<file path="src/rtl/mult_pkg.sv">
// Shared definitions for the product accumulator: product width and FSM state encoding.
package mult_pkg;

    localparam int PROD_W = 9;

    typedef enum logic [1:0] {
        IDLE  = 2'd0,
        ACCUM = 2'd1,
        DONE  = 2'd2
    } accState_t;

endpackage

</file>
<file path="src/rtl/product_accumulator_sat_add.sv">
// Signed accumulator adder; saturating with an overflow flag when PRODUCT_ACC_SAT_EN is defined,
// plain modulo-2^ACC_W wrap with ovf_o tied low otherwise.
module sat_add
    import mult_pkg::*;
#(
    parameter int ACC_W = 16
) (
    input  logic [ACC_W-1:0]  a_i,
    input  logic [PROD_W-1:0] b_i,
    output logic [ACC_W-1:0]  sum_o,
    output logic              ovf_o
);

    logic [ACC_W-1:0] bExt;

    assign bExt = {{(ACC_W-PROD_W){b_i[PROD_W-1]}}, b_i};

`ifdef PRODUCT_ACC_SAT_EN
    logic [ACC_W:0] wide;

    // One guard bit: overflow shows up as the top two bits disagreeing.
    always_comb begin
        wide  = {a_i[ACC_W-1], a_i} + {bExt[ACC_W-1], bExt};
        ovf_o = wide[ACC_W] ^ wide[ACC_W-1];
        sum_o = wide[ACC_W-1:0];
        if (ovf_o) begin
            sum_o = wide[ACC_W] ? {1'b1, {(ACC_W-1){1'b0}}}
                                : {1'b0, {(ACC_W-1){1'b1}}};
        end
    end
`else
    always_comb begin
        sum_o = a_i + bExt;
        ovf_o = 1'b0;
    end
`endif

endmodule

</file>
<file path="src/rtl/product_accumulator.sv">
// Sums N_TERMS signed 9-bit products into an ACC_W-bit result behind valid/ready handshakes.
// Optional saturation with sticky overflow: define PRODUCT_ACC_SAT_EN.
module product_accumulator
    import mult_pkg::*;
#(
    parameter int N_TERMS = 8,
    parameter int ACC_W   = 16
) (
    input  logic              clk,
    input  logic              rst,
    input  logic              start,
    input  logic              in_valid,
    input  logic [PROD_W-1:0] prod_in,
    output logic              in_ready,
    output logic              out_valid,
    input  logic              out_ready,
    output logic [ACC_W-1:0]  acc_out,
    output logic              busy,
    output logic              overflow
);

    localparam int CNT_W = (N_TERMS > 1) ? $clog2(N_TERMS) : 1;
    localparam logic [CNT_W-1:0] LAST_COUNT = CNT_W'(N_TERMS - 1);

    accState_t        state_q, state_d;
    logic [ACC_W-1:0] acc_q, acc_d;
    logic [CNT_W-1:0] count_q, count_d;
    logic             ovf_q, ovf_d;
    logic [ACC_W-1:0] addSum;
    logic             addOvf;

    sat_add #(.ACC_W(ACC_W)) u_sat_add (
        .a_i   (acc_q),
        .b_i   (prod_in),
        .sum_o (addSum),
        .ovf_o (addOvf)
    );

    always_ff @(posedge clk or posedge rst) begin
        if (rst) begin
            state_q <= IDLE;
            acc_q   <= '0;
            count_q <= '0;
            ovf_q   <= 1'b0;
        end else begin
            state_q <= state_d;
            acc_q   <= acc_d;
            count_q <= count_d;
            ovf_q   <= ovf_d;
        end
    end

    // start only matters in IDLE; ACCUM and DONE never look at it.
    always_comb begin
        state_d = state_q;
        acc_d   = acc_q;
        count_d = count_q;
        ovf_d   = ovf_q;
        case (state_q)
            IDLE: begin
                if (start) begin
                    state_d = ACCUM;
                    acc_d   = '0;
                    count_d = '0;
                    ovf_d   = 1'b0;
                end
            end
            ACCUM: begin
                if (in_valid) begin
                    acc_d   = addSum;
                    ovf_d   = ovf_q | addOvf;
                    count_d = count_q + 1'b1;
                    if (count_q == LAST_COUNT) begin
                        state_d = DONE;
                    end
                end
            end
            DONE: begin
                if (out_ready) begin
                    state_d = IDLE;
                end
            end
            default: state_d = IDLE;
        endcase
    end

    assign in_ready  = (state_q == ACCUM);
    assign out_valid = (state_q == DONE);
    assign busy      = (state_q != IDLE);
    assign acc_out   = acc_q;
    assign overflow  = ovf_q;

endmodule

</file>
<file path="config.mk">
export PLATFORM = ihp-sg13g2
export DESIGN_NAME = product_accumulator
export DESIGN_NICKNAME = d
export VERILOG_FILES = /design/src/rtl/mult_pkg.sv /design/src/rtl/product_accumulator_sat_add.sv /design/src/rtl/product_accumulator.sv
export SDC_FILE = /design/constraint.sdc
export NUM_CORES = 1
export LEC_CHECK = 0
export ABC_AREA = 0
export BUFFER_PORTS_ARGS = -buffer_cell sg13g2_buf_2
export CORE_ASPECT_RATIO = 0.9
export CORE_MARGIN = 22
export CORE_UTILIZATION = 30
export CTS_CLUSTER_SIZE = 7
export DETAILED_ROUTE_END_ITERATION = 10
export PLACE_DENSITY = 0.57
export SLEW_MARGIN = 10
export SYNTH_ARGS = -nofsm -noshare
export SYNTH_HDL_FRONTEND = slang
export SYNTH_SLANG_ARGS = --single-unit
</file>
<file path="constraint.sdc">
create_clock -name clk -period 1.25 [get_ports clk]
set_input_delay 0.25 -clock clk [delete_from_list [all_inputs] [get_ports clk]]
set_output_delay 0.25 -clock clk [all_outputs]
set_load 0.02 [all_outputs]
</file>
==> flow_summary.yaml <==
power_and_ir_drop:
  power.density_nw_per_um2: 990
  peakVddDrop_mv: 5.86
  p_switching_w: 0.00137
  power.internal_w: 0.00225
  power_frac_comb: 0.494
  p_sw_frac: 0.379
  power_leakage_nw: 355
  seqPwrFrac: 0.416
  clkPwrFrac: 0.090
synth:
  synthCells: 210
  yosysUniqueCellTypes: 27
  synthTopCellsByArea: "dfrbpq_1 37%, o21ai_1 7.5%, nand2_1 6.8%"
  ys_seq_area_frac: 0.369
  ys_ff_latch: 21
  synthesis.area_sq_um: 2790
  synth_top_cell_area_share: 0.369
  yosysTopAreaCell: "dfrbpq_1"
  synth_nets: 224
  postSynthAreaPerCell_sq_um: 13.3
  yosys_warnings: 1
global_route:
  grt_pass1_wl_microns: 10500
  grt_pass1_vias: 1766
  grt_max_degree: 9
  grt_overflow: 0
  antenna_found_initial: 0
  grtUsageTotal: 0.0478
floorplanning:
  core_area_sq_um: 9190
  die_h_microns: 135
  io_pins: 34
  rows: 24
  initial_core_util: 0.304
  die_area_sq_um: 19700
  die_w_microns: 146
  num_tap_cells: 0
run:
  cap_violations: 0
setup_path:
  crit_start: "acc_out[1]"
  ff2ff_path_depth: 8
  endpoint: "acc_out[13]"
  crit_required_ns: 1.32
  crit_path_end_kind: "flop"
  reg2reg_to: "acc_out[13]"
  start_kind: "flop"
  regToRegSetupSlack_ns: -0.04
  path_max_fanout: 4
  reg2reg_from: "acc_out[1]"
  critPathArrivalTime_ns: 1.36
  criticalPathCategory: "flop to flop"
sta:
  min_period_over_period: 1.04
  setup_slack_ns: -0.0439
  slew-limit-headroom: 0.913
  drv_fanout: 0
  tightestPinTransition_ns: 0.217
  rsz0062_at_grt: "true"
  drv_slew: 0
  fmax_ghz: 0.773
  finalHoldViolations: 0
  setup-tns-final_ns: -0.138
  finalSetupViolCount: 5
  period_needed_ns: 1.29
  clock_skew_ns: 0.00632
  hold_ws_ns: 0.252
cts:
  clockBufferDepth: 2
  path_clk_slew_ns: 0.05
  cts_tree: "built"
  numCtsBuffers: 5
  root_buffer: "buf_4"
  clock_sinks: 21
  ctsHoldBuffers: 0
  clkLatencyLatePin_ns: 0.19
  cts_max_level: 2
outcome:
  status: "finished with violations"
  violations: "setup timing"
final_layout:
  final_common_cell: "buf_1"
  antennaDiodeCount: 0
  area_growth_pct: 31.3
  layout_common_cells: "57 x buf_1, 38 x buf_2, 26 x nand2_1"
  layout-drive-gt1-share: 0.201
  fin_nets: 321
worst_hold_path:
  min_path_cells: 3
  hold_path_class: "input pin to flop"
placed_design:
  numPortBuffers: 32
  gp_congestion: 0.507
  hpwl_microns: 5220
detailed_routing:
  drcViolationCount: 0
  post_drt_wl_per_cell_microns: 21.2
  wirelength_microns: 6520
  vias_per_cell: 5.54
  drtPass1Iterations: 4
  vias: 1706
  drt-initial-drc-count: 50
  drtAntennaViolNets: 0
[timing repair]
item                                    4_1_cts  5_1_grt
endpoints found under the setup margin       11       12
hold endpoints to repair                      0        0
resized for setup                             9        4
setup buffers                                 4        0
pin swaps                                    13        6
[cells by family after synthesis]
group / count (synthesis) / synth area share
muxes: 1 / 0.00651
xor gates and xnor gates: 10 / 0.0521
and+or+nand+nor: 103 / 0.325
AOI/OAI and AO/OA: 57 / 0.208
other: 1 / 0.00260
DFF: 21 / 0.369
buffers and inverters: 17 / 0.0371
[layer usage]
layer   global-route usage  up-vias  wire [microns]
Metal5                   0        -               0
Metal4                   0        0              68
Metal3              0.0836       10            3230
Metal2               0.111      758            3230
Metal1                   -      938               -
[worst min-delay path by stage]
stage / startpoint / endpoint / slack, ns
6_report: out_ready / state_q[1] / 0.25
5_1_grt: out_ready / state_q[1] / 0.24
4_1_cts: out_ready / state_q[1] / 0.24
3_5_place_dp: count_q[2] / count_q[2] / 0.31
3_3_place_gp: count_q[2] / count_q[2] / 0.30
2_1_floorplan: count_q[2] / count_q[2] / 0.28
[per-stage QoR]
stage,util,area [sq um],power (W),worst slack [ns],std cells
after floorplan,-,2790,0.00254,-0.0537,210
after global placement,0.379,3480,0.00321,-0.214,296
after detailed placement,0.379,3480,0.00323,-0.227,296
after CTS,0.396,3640,0.00364,-0.0440,308
after global routing,0.398,3660,0.00391,-0.137,308
final,0.398,3660,0.00362,-0.0439,308
[registers in the layout (all words and copies together), names as in the netlist]
name,cells
acc_out,16
state_q,2
count_q,3
[critical path: stages, from the launching register on]
cell	delay, ns
dfrbpq_2	0.20
a22oi_1	0.08
o21ai_1	0.19
a21o_1	0.17
a221oi_1	0.07
buf_2	0.12
or3_2	0.17
a21o_1	0.11
a22oi_1	0.07
[power by group through the flow]
stage	sequential, W	clock, W	combinational [W]
after floorplan	0.00166	0	0.000881
after global placement	0.00151	0	0.00170
after detailed placement	0.00152	0	0.00171
after CTS	0.00150	0.000345	0.00179
after global routing	0.00154	0.000368	0.00200
final	0.00151	0.000325	0.00179
[final cells by class]
class / instances / area (sq um)
Clock buffer: 5 / 72.6
Clock inverter: 3 / 16.3
Fill cell: 627 / 5530
Inverter: 12 / 65.3
Multi-Input combinational cell: 171 / 1710
Sequential cell: 21 / 1030
Tie cell: 1 / 7.26
Timing Repair Buffer: 95 / 758
[cell usage after synthesis, drive strengths merged]
| master | number |
|---|---|
| dfrbpq | 21 |
| nor2 | 22 |
| or4 | 3 |
| a221oi | 1 |
| xor2 | 5 |
| a21oi | 18 |
| nor2b | 7 |
| tielo | 1 |
| nand2 | 26 |
| o21ai | 23 |
| nand4 | 5 |
| nand3 | 8 |
| buf | 5 |
| inv | 12 |
| and2 | 10 |
| nand2b | 3 |
| a22oi | 7 |
| nor3 | 5 |
| or2 | 5 |
| mux2 | 1 |
| xnor2 | 5 |
| or3 | 6 |
| a21o | 8 |
| nor4 | 3 |
Note: power is estimated with default switching activity, not from simulation.
